[src/rtl/sdram_port_arbiter.sv]
// N-channel round-robin front end sharing one sdram_mac register interface.
// Optional idle-ownership timeout enabled by defining SDRAM_ARB_TIMEOUT_EN.
module sdram_port_arbiter #(
  parameter int N_CH    = 4,
  parameter int AW      = 8,
  parameter int DW      = 32,
  parameter int TIMEOUT = 1024
) (
  input  logic                      CLK,
  input  logic                      RESET,
  input  logic [N_CH-1:0]           C_REQ,
  output logic [N_CH-1:0]           C_GNT,
  input  logic [N_CH-1:0]           C_WE,
  input  logic [N_CH-1:0]           C_WE_LEN,
  input  logic [N_CH-1:0]           C_WE_A,
  input  logic [N_CH*AW-1:0]        C_ADDR,
  input  logic [N_CH*DW-1:0]        C_WD,
  output logic [DW-1:0]             C_RD,
  output logic [N_CH-1:0]           C_BUSY,
  output logic [AW-1:0]             M_ADDR,
  output logic [DW-1:0]             M_WD,
  output logic                      M_WE,
  output logic                      M_WE_LEN,
  output logic                      M_WE_A,
  input  logic [DW-1:0]             M_RD,
  input  logic                      M_BUSY,
  output logic [$clog2(N_CH)-1:0]   OWNER,
  output logic [N_CH-1:0]           ERR_TO
);

  localparam int OW = $clog2(N_CH);

  if (N_CH < 2 || N_CH > 8 || TIMEOUT < 1) begin : g_param_check
    $error("sdram_port_arbiter: N_CH must be 2..8 and TIMEOUT >= 1");
  end

  typedef enum logic [1:0] {S_IDLE, S_OWN, S_WAIT, S_RELEASE} state_t;

  state_t          state;
  logic [N_CH-1:0] gnt;
  logic [OW-1:0]   owner;
  logic            wait_first;

  logic [OW-1:0]   sel;
  logic [OW-1:0]   cand;
  logic            sel_vld;

  logic            own_req, own_we, own_we_len, own_we_a;
  logic            fwd, any_fwd, holds_mac, to_fire;

  // Scan downward so the nearest requester after the last owner wins.
  always_comb begin
    sel     = '0;
    sel_vld = 1'b0;
    cand    = '0;
    for (int k = N_CH; k >= 1; k--) begin
      cand = OW'((int'(owner) + k) % N_CH);
      if (C_REQ[cand]) begin
        sel     = cand;
        sel_vld = 1'b1;
      end
    end
  end

  assign own_req    = C_REQ[owner];
  assign own_we     = C_WE[owner];
  assign own_we_len = C_WE_LEN[owner];
  assign own_we_a   = C_WE_A[owner];

  // Strobes pass straight through only while owning and the MAC is free.
  assign fwd       = (state == S_OWN) && !M_BUSY && !RESET;
  assign any_fwd   = fwd && (own_we || own_we_len || own_we_a);
  assign holds_mac = (state == S_OWN) || (state == S_WAIT);

  assign M_WE     = fwd && own_we;
  assign M_WE_LEN = fwd && own_we_len;
  assign M_WE_A   = fwd && own_we_a;
  assign M_ADDR   = holds_mac ? C_ADDR[int'(owner)*AW +: AW] : '0;
  assign M_WD     = holds_mac ? C_WD[int'(owner)*DW +: DW] : '0;

  assign C_RD   = M_RD;
  assign C_GNT  = gnt;
  assign OWNER  = owner;
  assign C_BUSY = ~gnt | {N_CH{(state == S_WAIT) || M_BUSY}};

`ifdef SDRAM_ARB_TIMEOUT_EN
  localparam int CW = $clog2(TIMEOUT + 1);

  logic [CW-1:0]   idle_cnt;
  logic [N_CH-1:0] err_to;

  assign to_fire = (state == S_OWN) && own_req && !any_fwd &&
                   (idle_cnt == CW'(TIMEOUT - 1));
  assign ERR_TO  = err_to;

  // Counter sits at zero outside OWN, so every entry to OWN starts fresh.
  always_ff @(posedge CLK) begin
    if (RESET) begin
      idle_cnt <= '0;
      err_to   <= '0;
    end else begin
      if (state != S_OWN || any_fwd)
        idle_cnt <= '0;
      else
        idle_cnt <= idle_cnt + 1'b1;
      if (to_fire)
        err_to[owner] <= 1'b1;
    end
  end
`else
  assign to_fire = 1'b0;
  assign ERR_TO  = '0;
`endif

  always_ff @(posedge CLK) begin
    if (RESET) begin
      state      <= S_IDLE;
      gnt        <= '0;
      owner      <= OW'(N_CH - 1);
      wait_first <= 1'b0;
    end else begin
      case (state)
        S_IDLE: begin
          if (sel_vld) begin
            gnt        <= '0;
            gnt[sel]   <= 1'b1;
            owner      <= sel;
            state      <= S_OWN;
          end
        end
        S_OWN: begin
          if (fwd && own_we_a) begin
            state      <= S_WAIT;
            wait_first <= 1'b1;
          end else if (!own_req || to_fire) begin
            state <= S_RELEASE;
            gnt   <= '0;
          end
        end
        S_WAIT: begin
          // M_BUSY only rises the cycle after the start strobe.
          wait_first <= 1'b0;
          if (!wait_first && !M_BUSY) begin
            if (own_req) begin
              state <= S_OWN;
            end else begin
              state <= S_RELEASE;
              gnt   <= '0;
            end
          end
        end
        S_RELEASE: begin
          state <= S_IDLE;
        end
        default: begin
          state <= S_IDLE;
          gnt   <= '0;
        end
      endcase
    end
  end

endmodule

[config.mk]
export PLATFORM = asap7
export DESIGN_NAME = sdram_port_arbiter
export DESIGN_NICKNAME = d
export VERILOG_FILES = /design/src/rtl/sdram_port_arbiter.sv
export SDC_FILE = /design/constraint.sdc
export NUM_CORES = 1
export LEC_CHECK = 0
export BUFFER_PORTS_ARGS = -buffer_cell BUFx2_ASAP7_75t_R
export CAP_MARGIN = 40
export CORE_MARGIN = 2.5
export CORE_UTILIZATION = 39
export CORNER = BC
export CTS_CLUSTER_SIZE = 14
export DETAILED_ROUTE_END_ITERATION = 8
export GPL_TIMING_DRIVEN = 0
export PLACE_DENSITY = 0.83
export SLEW_MARGIN = 20
export SYNTH_ARGS = -nofsm -noshare
export SYNTH_HDL_FRONTEND = slang
export SYNTH_SLANG_ARGS = --single-unit
export TNS_END_PERCENT = 5
[constraint.sdc]
# times in ps, capacitances in fF
create_clock -name CLK -period 263 [get_ports CLK]
set_clock_uncertainty 15 [all_clocks]
set_input_delay 26.3 -clock CLK [delete_from_list [all_inputs] [get_ports CLK]]
set_output_delay 26.3 -clock CLK [all_outputs]
set_load 1 [all_outputs]
**Word level (Yosys, flattened, before mapping)**

Index checks and enable logic that the tools add are counted.

- Add/sub/neg operators: 4
- Order comparisons: 7
- Equality and inequality tests: 8
- Shifts and indexed selects: 2
- Muxes and demuxes: 41
- Bitwise logic cells: 2
- Reductions and logical operators: 19

Operators by type and width:

| operator | count |
|---|---|
| $shiftx 128x8->32 | 1 |
| $mux 32 | 1 |
| $shiftx 32x6->8 | 1 |
| $lt 2x3->1 const B | 6 |
| $mux 2 | 9 |
| $bmux 1 s2 | 8 |
| $mux 4 | 4 |
| $mux 1 | 14 |
| $pmux 4 s3 | 1 |
| $mux 8 | 1 |
| $pmux 2 s4 | 1 |
| $logic_and 1x1->1 | 7 |
| $ne 2x2->1 const B | 3 |
| $add 2x1->2 const B | 2 |
| $add 2x2->2 const B | 2 |
| $eq 2x2->1 const B | 2 |
| $not 4->4 | 1 |
| $or 4x4->4 | 1 |
| $reduce_and 2->1 | 2 |
| $reduce_and 4->1 | 1 |
| $logic_not 1->1 | 3 |
| $ne 3x3->1 const B | 1 |
| $reduce_and 3->1 | 1 |
| $reduce_bool 3->1 | 1 |
| 8 further kinds | 9 |

- Flip-flop bits (word level): 9
- Word-level logic and storage cells: 87

**Longest topological paths before layout**

Gate-level depths: netlist (run 1).

- Word-level depth: 13
- Mapped depth: 9

**Worst setup path after synthesis (run 1)**

OpenSTA, ideal clock, no wires.

- Kind: flip-flop to flip-flop
- From: reg owner[1], in the netlist OWNER[1]
- To: reg gnt[1], in the netlist C_GNT[1]
- Arrival time: 176.9 ps
- Data required time: 232.9 ps
- Path slack: 56.0 ps
- Stages on the path, launching flop included: 9
- Buffers on the path: 3
- Cell sequence: DFFHQNx1 BUFx6f BUFx12f OA211x2 OA21x2 AO221x1 BUFx6f AND4x1 OA21x2

- Longest elaborated chain between the ends: 13
- Elaborated cells on any way between the ends: 38
- Classes of those cells: 4 x add/sub; 2 x order compare; 2 x eq/ne; 27 x mux; 3 x reduce/logical

Ends and longest elaborated chain:

| what | RTL line | source |
|---|---|---|
| from (decl) | 41 | `logic [OW-1:0] owner;` |
| from (signal assigned) | 119 | `owner <= OW'(N_CH - 1);` |
| from (signal assigned) | 127 | `owner <= sel;` |
| $add 2x1->2 | 57 | `cand = OW'((int'(owner) + k) % N_CH);` |
| $bmux 1 s2 | 58 | `if (C_REQ[cand]) begin` |
| $mux 1 (implied by the code) | 58 |  |
| $mux 2 (4 in series) | 58 |  |
| $lt 2x3->1 (implied by the code) / $ge 2x1->1 (equally long branches) | 126 | `gnt[sel] <= 1'b1;` |
| $logic_and 1x1->1 (implied by the code) | 126 |  |
| $mux 1 (implied by the code) | 126 |  |
| $demux 1 s2 | 126 |  |
| $mux 4 | 124 | `if (sel_vld) begin` |
| $pmux 4 s3 | 122 | `case (state)` |
| to (signal assigned) | 125 | `gnt <= '0;` |
| to (signal, indexed assignment) | 126 |  |
| to (signal assigned) | 137 | `gnt <= '0;` |
| to (decl) | 40 | `logic [N_CH-1:0] gnt;` |

Parallel ways exist; a longest one is shown, timed or not. The select of a mux whose other input is x is not followed.
A chain may end at the register's enable or synchronous reset.

**Worst setup path after layout (run 1)**

- From: reg owner[1], in the netlist OWNER[1]
- To: out M_WD[11]

- Longest elaborated chain between the ends: 2

Ends and longest elaborated chain:

| what | RTL line | source |
|---|---|---|
| $shiftx 128x8->32 | 79 | `assign M_WD = holds_mac ? C_WD[int'(owner)*DW +: DW] : '0;` |
| $mux 32 | 79 |  |
| to (decl) | 21 | `output logic [DW-1:0] M_WD,` |

No other way between the ends.

==> summary.md, run 1 <==
| Metric | Value |
|---|---|
| WS Path Type | `register to output pin` |
| Sw Ratio | `37.4%` |
| Max frequency | `3.87 GHz` |
| Die Footprint | `224 um^2` |
| CP endpoint kind | `output pin` |
| Seq/Total Area, Yosys | `6.75%` |
| Num rows | `36` |
| Sink of the worst hold path | `OWNER[0]` |
| Number of library cell types mapped by synthesis | `29` |
| Fin. Hold Viols | `0` |
| Post-placement cell count | `752` |
| Hold_sp | `RESET` |
| Compound-Gate Fraction of Synth Area | `37.8%` |
| Min-Delay Path Class | `primary input to register` |
| Pleak | `0.0418 uW` |
| Total number of vias | `4837` |
| Xor-xnor portion of the synthesized cell area | `0%` |
| Sequential power share | `9.2%` |
| Largest net degree at the start of global routing | `11` |
| Ys Warns | `1` |
| Combinational Power Share | `85.7%` |
| Fin. max-slew vios | `0` |
| Area growth syn-to-layout | `56.2%` |
| ANT nets after route | `0` |
| Crit path max-delay cell type | `DFFHQNx1` |
| Area share of fa/ha/maj cells after synthesis | `0%` |
| Maximum VDD drop | `3.28 mV` |
| Residual DRC | `0` |
| I/O pins | `300` |
| Max stage delay on crit path | `38 ps` |
| Crit path top cell by count | `BUFx3` |
| Clock sink total | `9` |
| TritonCTS clock tree | `done` |
| Power density cells | `12600 mW/mm^2` |
| Total power | `765 uW` |
| Initial Utilization | `40.2%` |
| Die extent in x | `15.0 um` |
| Simple-gate area share of the yosys netlist | `38.5%` |
| Fillers | `571` |
| GRT Total Usage | `9.86%` |
| WP data required | `222 ps` |
| Worst r2r src | `state[1]` |
| Mapped Cells | `415` |
| Peak fanout along the critical path | `10` |
| Via density | `6.40` |
| Worst reg2reg endpoint | `C_GNT[1]` |
| Finished Layout Cells | `756` |
| R2R setup slack | `51 ps` |
| Vias in the first global route | `4807` |
| Setup violators final | `0` |
| Seq cells post-synth | `9` |
| RSZ-0062 raised after global routing | `true` |
| Int Power | `479 uW` |
| Hpwl dp | `1.76 mm` |
| Largest family of logic cells by synthesized area | `simple AND/OR/NAND/NOR gates` |
| DIE HEIGHT | `15.0 um` |
| Highest-count cells in the layout ignoring fill and taps | `BUFx2, AND2x2, AO21x1` |
| Clock latency on the worst-skew pair | `29 ps` |
| Final Critical Period | `258 ps` |
| Layout cell share with drive strength beyond 1 | `77.6%` |
| Num CTS Buffers | `3` |
| First-pass GRT wire length | `2.78 mm` |
| Max cap viols | `0` |
| Worst Hold Margin | `2.00 ps` |
| H-tree level count | `1` |
| Startpoint types | `register` |
| Hold Path Depth | `2` |
| Grt ovf | `0` |
| CP Launch Point | `OWNER[1]` |
| Cell Area, Synth | `38.9 um^2` |
| Outcome | `finished, final reports clean` |
| Switching Power | `286 uW` |
| Leading cell type in the layout, fill and taps excluded | `BUFx2` |
| Syn_area_per_cell | `0.0937 um^2` |
| Worst Tran Pin Value | `38.5 ps` |
| Clock root buffer | `BUFx2` |
| Worst R2R Path Depth | `7` |
| Cell Chain, Critical Path | `BUFx6f -> BUFx12f -> BUFx3 -> BUFx3 -> AND2x2 -> AO21x1 -> OA211x2 -> BUFx2` |
| Clock transition at path regs | `13 ps` |
| Max Buffers Root-to-Sink | `2` |
| WL/cell | `2.57 um` |
| Core area | `96.6 um^2` |
| Slew margin rel. | `88.0%` |
| Final #Nets | `896` |
| DRT Wirelength | `1.94 mm` |
| Arr. time, crit path | `217 ps` |
| Antenna Cells | `0` |
| Period Utilization, post-route | `98.2%` |
| Clk pwr share | `5.1%` |
| IO buf count | `262` |
| DR iter-0 viols | `144` |
| Setup Buffers After CTS | `0` |
| Pre-Repair DR Iteration Count | `4` |
| Routability cong. | `0.567` |
==> how the worst max path moves through the flow <==
stage                            to  depth (start not counted)
after floorplan            C_GNT[1]                          8
after global placement    M_ADDR[0]                          8
after detailed placement  M_ADDR[0]                          8
after CTS                  M_WD[21]                          8
after global routing       M_WD[11]                          8
final                      M_WD[11]                          8
==> final cells by class <==
cell class / instances / area (um^2) / share of cell area (%)
Buffer: 73 / 5.96 / 9.82
Clock buffer: 4 / 0.292 / 0.480
Inverter: 17 / 0.773 / 1.27
Multi-Input combinational cell: 315 / 29.7 / 48.9
Sequential cell: 9 / 2.64 / 4.35
Tap cell: 72 / 2.10 / 3.46
Tie cell: 4 / 0.175 / 0.288
Timing Repair Buffer: 262 / 19.1 / 31.5
==> stage by stage <==
stage	setup WS [ps]	instance area, um^2	setup TNS (ps)	util [%]
after floorplan	56.0	39.0	0	-
after global placement	31.2	60.2	0	62.3
after detailed placement	29.0	60.2	0	62.3
after CTS	-3.37	60.5	-47.1	62.7
after global routing	-1.29	60.7	-6.33	62.9
final	4.79	60.7	0	62.9
==> power by group through the flow <==
stage / clock, uW / sequential (uW) / combinational, uW
finish: 38.8 / 70.5 / 656
global route: 41.0 / 71.0 / 685
CTS: 39.3 / 70.2 / 654
detailed placement: 0 / 72.0 / 651
global placement: 0 / 71.6 / 644
floorplan: 0 / 71.0 / 464
==> state kept, by name, indices dropped and copies added, names as in the netlist <==
| register | flops |
|---|---|
| C_GNT | 4 |
| OWNER | 2 |
| state | 2 |
| wait_first | 1 |
==> cell usage after synthesis <==
cell | instances | area, um^2
AND2x2 | 87 | 7.61
AO21x1 | 87 | 7.61
BUFx2 | 65 | 4.74
OA211x2 | 47 | 5.48
OR2x2 | 46 | 4.02
INVx1 | 16 | 0.700
DFFHQNx1 | 9 | 2.62
NAND2x1 | 9 | 0.787
OA21x2 | 7 | 0.714
OR3x1 | 6 | 0.525
AND3x1 | 5 | 0.437
NOR2x1 | 5 | 0.437
BUFx3 | 4 | 0.350
NOR3x1 | 3 | 0.481
OR4x1 | 3 | 0.306
BUFx6f | 2 | 0.292
OAI21x1 | 2 | 0.233
AND4x1 | 1 | 0.102
AO21x2 | 1 | 0.102
AO221x1 | 1 | 0.146
AO221x2 | 1 | 0.160
AO22x1 | 1 | 0.131
AO32x1 | 1 | 0.117
BUFx12f | 1 | 0.262
BUFx4f | 1 | 0.117
INVx3 | 1 | 0.0729
NAND3x1 | 1 | 0.160
OR3x2 | 1 | 0.102
TIELOx1 | 1 | 0.0437
==> per-layer routing <==
| layer | global-route usage [%] | wire length, um | up-vias | share of wire, % |
|---|---|---|---|---|
| M1 | - | - | 1913 | - |
| M5 | 8.14 | 272 | 0 | 14 |
| M2 | 16.3 | 579 | 2300 | 30 |
| M6 | 0 | 0 | 0 | 0 |
| M4 | 10.0 | 397 | 149 | 20 |
| M3 | 15.4 | 692 | 475 | 36 |
| M7 | 0 | 0 | - | 0 |
==> logic make-up after synthesis <==
family	Yosys count
simple gates	167
other cells	1
compound gates	148
flops	9
buf+inv	90
==> worst max-delay path, delay by kind of cell, from the launching register on <==
family / cells / cell delay [ps]
AOI/OAI and AO/OA: 2 / 38
buffers and inverters: 5 / 91
DFF: 1 / 38
and+or+nand+nor: 1 / 17
==> repair_timing <==
item,in CTS,in global routing
setup endpoints to repair,40,42
hold buffers,0,0
gates resized for setup,3,11
No activity file was read; power rests on OpenSTA's default activity.
==> inputs of run 2 (changes only) <==
--- a/config.mk
+++ b/config.mk
@@ -7,13 +7,16 @@
 export LEC_CHECK = 0
 export BUFFER_PORTS_ARGS = -buffer_cell BUFx2_ASAP7_75t_R
 export CAP_MARGIN = 40
+export CELL_PAD_IN_SITES_DETAIL_PLACEMENT = 1
+export CELL_PAD_IN_SITES_GLOBAL_PLACEMENT = 2
 export CORE_MARGIN = 2.5
-export CORE_UTILIZATION = 39
+export CORE_UTILIZATION = 18
 export CORNER = BC
+export CTS_CLUSTER_DIAMETER = 20
 export CTS_CLUSTER_SIZE = 14
 export DETAILED_ROUTE_END_ITERATION = 8
 export GPL_TIMING_DRIVEN = 0
-export PLACE_DENSITY = 0.83
+export PLACE_DENSITY_LB_ADDON = 0.1
 export SLEW_MARGIN = 20
 export SYNTH_ARGS = -nofsm -noshare
 export SYNTH_HDL_FRONTEND = slang
==> run 2 against run 1 <==
  * Clock power grew 32%
  * Sequential power shrank 1%
  * Die area grew 73%
  * Worst hold slack gained 6.5 ps
  * Maximum frequency grew 0.27%
  * Core utilization shrank 33 points
  * Largest power group unchanged
  * Register-to-register slack lost 10 ps
  * Via count shrank 1.2%
  * Combinational power grew 4.3%
==> summary.md, run 2 (synthesis results as in run 1) <==
| Metric | Value |
|---|---|
| Via density | `6.00 (was 6.40)` |
| DR iter-0 viols | `107 (was 144)` |
| Final Critical Period | `258 ps (about the same)` |
| WP data required | `222 ps (about the same)` |
| ANT nets after route | `0 (unchanged)` |
| Slew margin rel. | `88.4% (was 88.0%)` |
| Largest net degree at the start of global routing | `11 (unchanged)` |
| Vias in the first global route | `4935 (was 4807)` |
| Leading cell type in the layout, fill and taps excluded | `BUFx2 (unchanged)` |
| Worst Tran Pin Value | `37.2 ps (was 38.5 ps)` |
| Setup violators final | `0 (unchanged)` |
| Initial Utilization | `18.6% (was 40.2%)` |
| Multi-input logic area | `29.7 um^2 (about the same)` |
| H-tree level count | `1 (unchanged)` |
| CP endpoint kind | `output pin (unchanged)` |
| Total number of vias | `4777 (was 4837)` |
| DP Area | `61.2 um^2 (was 60.2 um^2)` |
| IO buf count | `262 (unchanged)` |
| Layout cell share with drive strength beyond 1 | `77.8% (was 77.6%)` |
| Hpwl dp | `2.01 mm (was 1.76 mm)` |
| Final Cell Area | `63.0 um^2 (was 60.7 um^2)` |
| Clock root buffer | `BUFx4 (was BUFx2)` |
| Maximum VDD drop | `2.26 mV (was 3.28 mV)` |
| Power density cells | `12800 mW/mm^2 (was 12600 mW/mm^2)` |
| Max cap viols | `0 (unchanged)` |
| First-pass GRT wire length | `3.08 mm (was 2.78 mm)` |
| Num rows | `53 (was 36)` |
| Startpoint types | `register (unchanged)` |
| Num CTS Buffers | `3 (unchanged)` |
| Max Buffers Root-to-Sink | `2 (unchanged)` |
| FF+latch area | `2.64 um^2 (unchanged)` |
| Final #Nets | `902 (was 896)` |
| WS Path Type | `register to output pin (unchanged)` |
| Fillers | `1445 (was 571)` |
| Pre-Repair DR Iteration Count | `3 (was 4)` |
| GRT Total Usage | `6.58% (was 9.86%)` |
| DRT Wirelength | `2.26 mm (was 1.94 mm)` |
| Routability cong. | `0.542 (was 0.567)` |
| DIE HEIGHT | `19.7 um (was 15.0 um)` |
| Final core utilization | `30.1% (was 62.9%)` |
| Die extent in x | `19.7 um (was 15.0 um)` |
| Post-placement cell count | `786 (was 752)` |
| Residual DRC | `0 (unchanged)` |
| Outcome | `finished, final reports clean (unchanged)` |
| Core area | `209 um^2 (was 96.6 um^2)` |
| RSZ-0062 raised after global routing | `true (unchanged)` |
| Fin. max-slew vios | `0 (unchanged)` |
| Grt ovf | `0 (unchanged)` |
| Arr. time, crit path | `216 ps (was 217 ps)` |
| Peak fanout along the critical path | `10 (unchanged)` |
| Max reg flops | `4 (unchanged)` |
| Fin. Hold Viols | `0 (unchanged)` |
| Highest-count cells in the layout ignoring fill and taps | `BUFx2, AO21x1, AND2x2 (was BUFx2, AND2x2, AO21x1)` |
| Clock transition at path regs | `11 ps (was 13 ps)` |
| Total Neg Setup Slack | `0 ps (unchanged)` |
| TritonCTS clock tree | `done (unchanged)` |
| WL/cell | `2.84 um (was 2.57 um)` |
| Die Footprint | `388 um^2 (was 224 um^2)` |
| R2R setup slack | `40 ps (was 51 ps)` |
| Pleak | `0.0433 uW (was 0.0418 uW)` |
| Area growth syn-to-layout | `62.0% (was 56.2%)` |
| Antenna Cells | `0 (unchanged)` |
| Finished Layout Cells | `796 (was 756)` |
| Max frequency | `3.88 GHz (was 3.87 GHz)` |
| Min-Delay Path Class | `primary input to register (unchanged)` |
| Clock sink total | `9 (unchanged)` |
| Clock latency on the worst-skew pair | `35 ps (was 29 ps)` |
| I/O pins | `300 (unchanged)` |
| Period Utilization, post-route | `97.9% (was 98.2%)` |
run 2: cell types whose count changed in the layout (fill, tap and decap cells not counted), sizes merged:
cell / before / now
BUF: 339 / 345
run 2: worst max-delay path: stages (launching register included):
cell	delay, ps
DFFHQNx2	48
INVx1	10
AND2x2	21
OR2x2	26
BUFx2	24
OA211x2	31
BUFx2	15
run 2: layout make-up:
cell class,instances,area share (%)
buffer,73,10.4
clock buffer,4,0.602
inverter,17,1.23
multi-input combinational,315,47.2
sequential,9,4.19
tap,106,4.91
tie,4,0.278
timing repair buffer,268,31.1
run 2: repair_timing:
item	CTS	global route
endpoints found under the hold margin	1	0
endpoints found under the setup margin	42	42
hold buffers	1	0
resized for setup	20	19
pin swaps	0	0
setup buffers	2	3
run 2: path summary, 6_finish.rpt:
path | from | endpoint | cells after the start
setup reg to reg | OWNER[1] | C_GNT[1] | 9
hold reg to reg | C_GNT[2] | C_GNT[2] | 2
hold / removal | RESET | OWNER[0] | 3
setup / recovery | state[0] | M_WD[26] | 6
run 2: power by group:
group / internal, uW / switching (uW)
clock network: 32.0 / 19.2
registers: 63.5 / 6.21
logic: 414 / 270
total: 509 / 296
run 2: per-layer routing:
layer	wire length (um)	vias up	global-route usage [%]
M1	-	1925	-
M2	742	2355	11.3
M3	722	362	9.32
M4	478	131	7.49
M5	319	2	5.46
M6	0	2	0
M7	0	-	0
run 2: per-stage QoR:
step | total power (uW) | hold slack (ps) | setup slack [ps]
after floorplan | 535 | 28.9 | 56.0
after global placement | 737 | 33.9 | 26.9
after detailed placement | 738 | 34.3 | 25.9
after CTS | 804 | 8.03 | 0.930
after global routing | 847 | 8.71 | -2.36
final | 805 | 8.49 | 5.48
==> inputs of run 3 (changes only) <==
==> constraint.sdc (replaced) <==
# times in ps, capacitances in fF
create_clock -name CLK -period 290 [get_ports CLK]
set_clock_uncertainty 15 [all_clocks]
set_input_delay 29 -clock CLK [delete_from_list [all_inputs] [get_ports CLK]]
set_output_delay 29 -clock CLK [all_outputs]
set_load 1 [all_outputs]
==> run 3 against run 2 <==
  * Die area unchanged
  * Critical path depth up 2
  * Sequential cell count unchanged
==> summary.md, run 3 (synthesis results as in run 1) <==
| Metric | Value |
|---|---|
| Num rows | `53 (unchanged)` |
| WS Path Type | `register to output pin (unchanged)` |
| ANT nets after route | `0 (unchanged)` |
| Vias in the first global route | `4910 (was 4935)` |
| I/O pins | `300 (unchanged)` |
| Leading cell type in the layout, fill and taps excluded | `BUFx2 (unchanged)` |
| Num CTS Buffers | `3 (unchanged)` |
| DP Area | `61.2 um^2 (unchanged)` |
| Setup Buffers After CTS | `0 (was 2)` |
| Die extent in x | `19.7 um (unchanged)` |
| Fin. max-slew vios | `0 (unchanged)` |
| Fillers | `1434 (was 1445)` |
| WL/cell | `2.86 um (was 2.84 um)` |
| Total number of vias | `4724 (was 4777)` |
| Grt ovf | `0 (unchanged)` |
| Layout cell share with drive strength beyond 1 | `77.5% (was 77.8%)` |
| DR iter-0 viols | `113 (was 107)` |
| TritonCTS clock tree | `done (unchanged)` |
| Period Utilization, post-route | `95.4%` |
| Worst Tran Pin Value | `37.3 ps (was 37.2 ps)` |
| Hpwl dp | `2.01 mm (unchanged)` |
| Total Neg Setup Slack | `0 ps (unchanged)` |
| Final Critical Period | `277 ps` |
| Initial Utilization | `18.6% (unchanged)` |
| Slew margin rel. | `88.3% (was 88.4%)` |
| Power density cells | `11400 mW/mm^2 (was 12800 mW/mm^2)` |
| Max Buffers Root-to-Sink | `2 (unchanged)` |
| Highest-count cells in the layout ignoring fill and taps | `BUFx2, AND2x2, AO21x1 (was BUFx2, AO21x1, AND2x2)` |
| Clock latency on the worst-skew pair | `35 ps (about the same)` |
| GRT Total Usage | `6.57% (was 6.58%)` |
| Gates resized, CTS repair | `0 (was 20)` |
| Clock root buffer | `BUFx4 (unchanged)` |
| Final Cell Area | `61.6 um^2 (was 63.0 um^2)` |
| Pleak | `0.0416 uW (was 0.0433 uW)` |
| Via density | `5.97 (was 6.00)` |
| Antenna Cells | `0 (unchanged)` |
| Max reg flops | `4 (unchanged)` |
| Maximum VDD drop | `2.19 mV (was 2.26 mV)` |
| Max frequency | `3.61 GHz` |
| CP endpoint kind | `output pin (unchanged)` |
| Clock transition at path regs | `11 ps (about the same)` |
| Total power | `705 uW (was 805 uW)` |
| Largest net degree at the start of global routing | `11 (unchanged)` |
| Area growth syn-to-layout | `58.6% (was 62.0%)` |
| DIE HEIGHT | `19.7 um (unchanged)` |
| Clock sink total | `9 (unchanged)` |
| First-pass GRT wire length | `3.07 mm (was 3.08 mm)` |
| IO buf count | `262 (unchanged)` |
| RSZ-0062 raised after global routing | `false (was true)` |
| Fin. Hold Viols | `0 (unchanged)` |
| Die Footprint | `388 um^2 (unchanged)` |
| Peak fanout along the critical path | `10 (unchanged)` |
| Min-Delay Path Class | `primary input to register (unchanged)` |
| Startpoint types | `register (unchanged)` |
| Pre-Repair DR Iteration Count | `3 (unchanged)` |
| Final #Nets | `897 (was 902)` |
| WP data required | `246 ps (was 222 ps)` |
| DRT Wirelength | `2.26 mm (about the same)` |
| Worst R2R Path Depth | `7 (was 9)` |
| Max cap viols | `0 (unchanged)` |
| Residual DRC | `0 (unchanged)` |
| H-tree level count | `1 (unchanged)` |
| Core area | `209 um^2 (unchanged)` |
| Setup violators final | `0 (unchanged)` |
| Hold Path Depth | `3 (unchanged)` |
| Outcome | `finished, final reports clean (unchanged)` |
| Arr. time, crit path | `233 ps (was 216 ps)` |
| Routability cong. | `0.542 (unchanged)` |
| Worst Hold Margin | `11.2 ps (was 8.49 ps)` |
## run 3: area by class of cell
type,instances,area [um^2],share of cell area [%]
Tap cell,106,3.09,5.01
Timing Repair Buffer,263,19.2,31.1
Inverter,17,0.773,1.25
Multi-Input combinational cell,315,29.7,48.1
Sequential cell,9,2.62,4.26
Buffer,73,5.76,9.34
Tie cell,4,0.175,0.284
Clock buffer,4,0.379,0.615
## run 3: worst max-delay path, cell delays in order, from the launching register on
cell,delay (ps)
DFFHQNx1,37
BUFx6f,19
BUFx12f,15
BUFx2,22
BUFx2,27
AND2x2,19
AO21x1,15
OA211x2,22
BUFx2,16
## run 3: repair_timing
| action | 4_1_cts | 5_1_grt |
|---|---|---|
| endpoints found under the setup margin | 0 | 0 |
| hold buffers | 1 | 0 |
| hold endpoints to repair | 1 | 0 |
## run 3: path summary, 6_finish.rpt
path | start | endpoint | slack, ps
worst max register to register | state[1] | C_GNT[1] | 77
worst max-delay path | OWNER[1] | M_WD[5] | 13
worst min register to register | C_GNT[2] | C_GNT[2] | 37
worst min-delay path | RESET | OWNER[0] | 11
## run 3: through the flow
stage,setup WS [ps],utilization (%),cells
finish,13.3,29.4,791
global route,3.55,29.4,791
CTS,11.4,29.4,791
detailed placement,50.2,29.2,786
global placement,51.2,29.2,786
floorplan,82.1,-,418
## run 3: per-layer routing
layer / GRT usage [%] / wire length (um) / vias up
M5: 5.46 / 319 / 2
M7: 0 / 0 / -
M4: 7.49 / 475 / 131
M3: 9.30 / 718 / 362
M1: - / - / 1915
M2: 11.3 / 745 / 2312
M6: 0 / 0 / 2
## run 3: where the power goes
| part | total [uW] | internal (uW) | switching (uW) | leakage, uW |
|---|---|---|---|---|
| registers | 63.7 | 57.3 | 6.42 | 0.00141 |
| clock network | 46.5 | 29.0 | 17.5 | 0.000272 |
| logic | 594 | 354 | 240 | 0.0399 |
| total | 705 | 440 | 264 | 0.0416 |
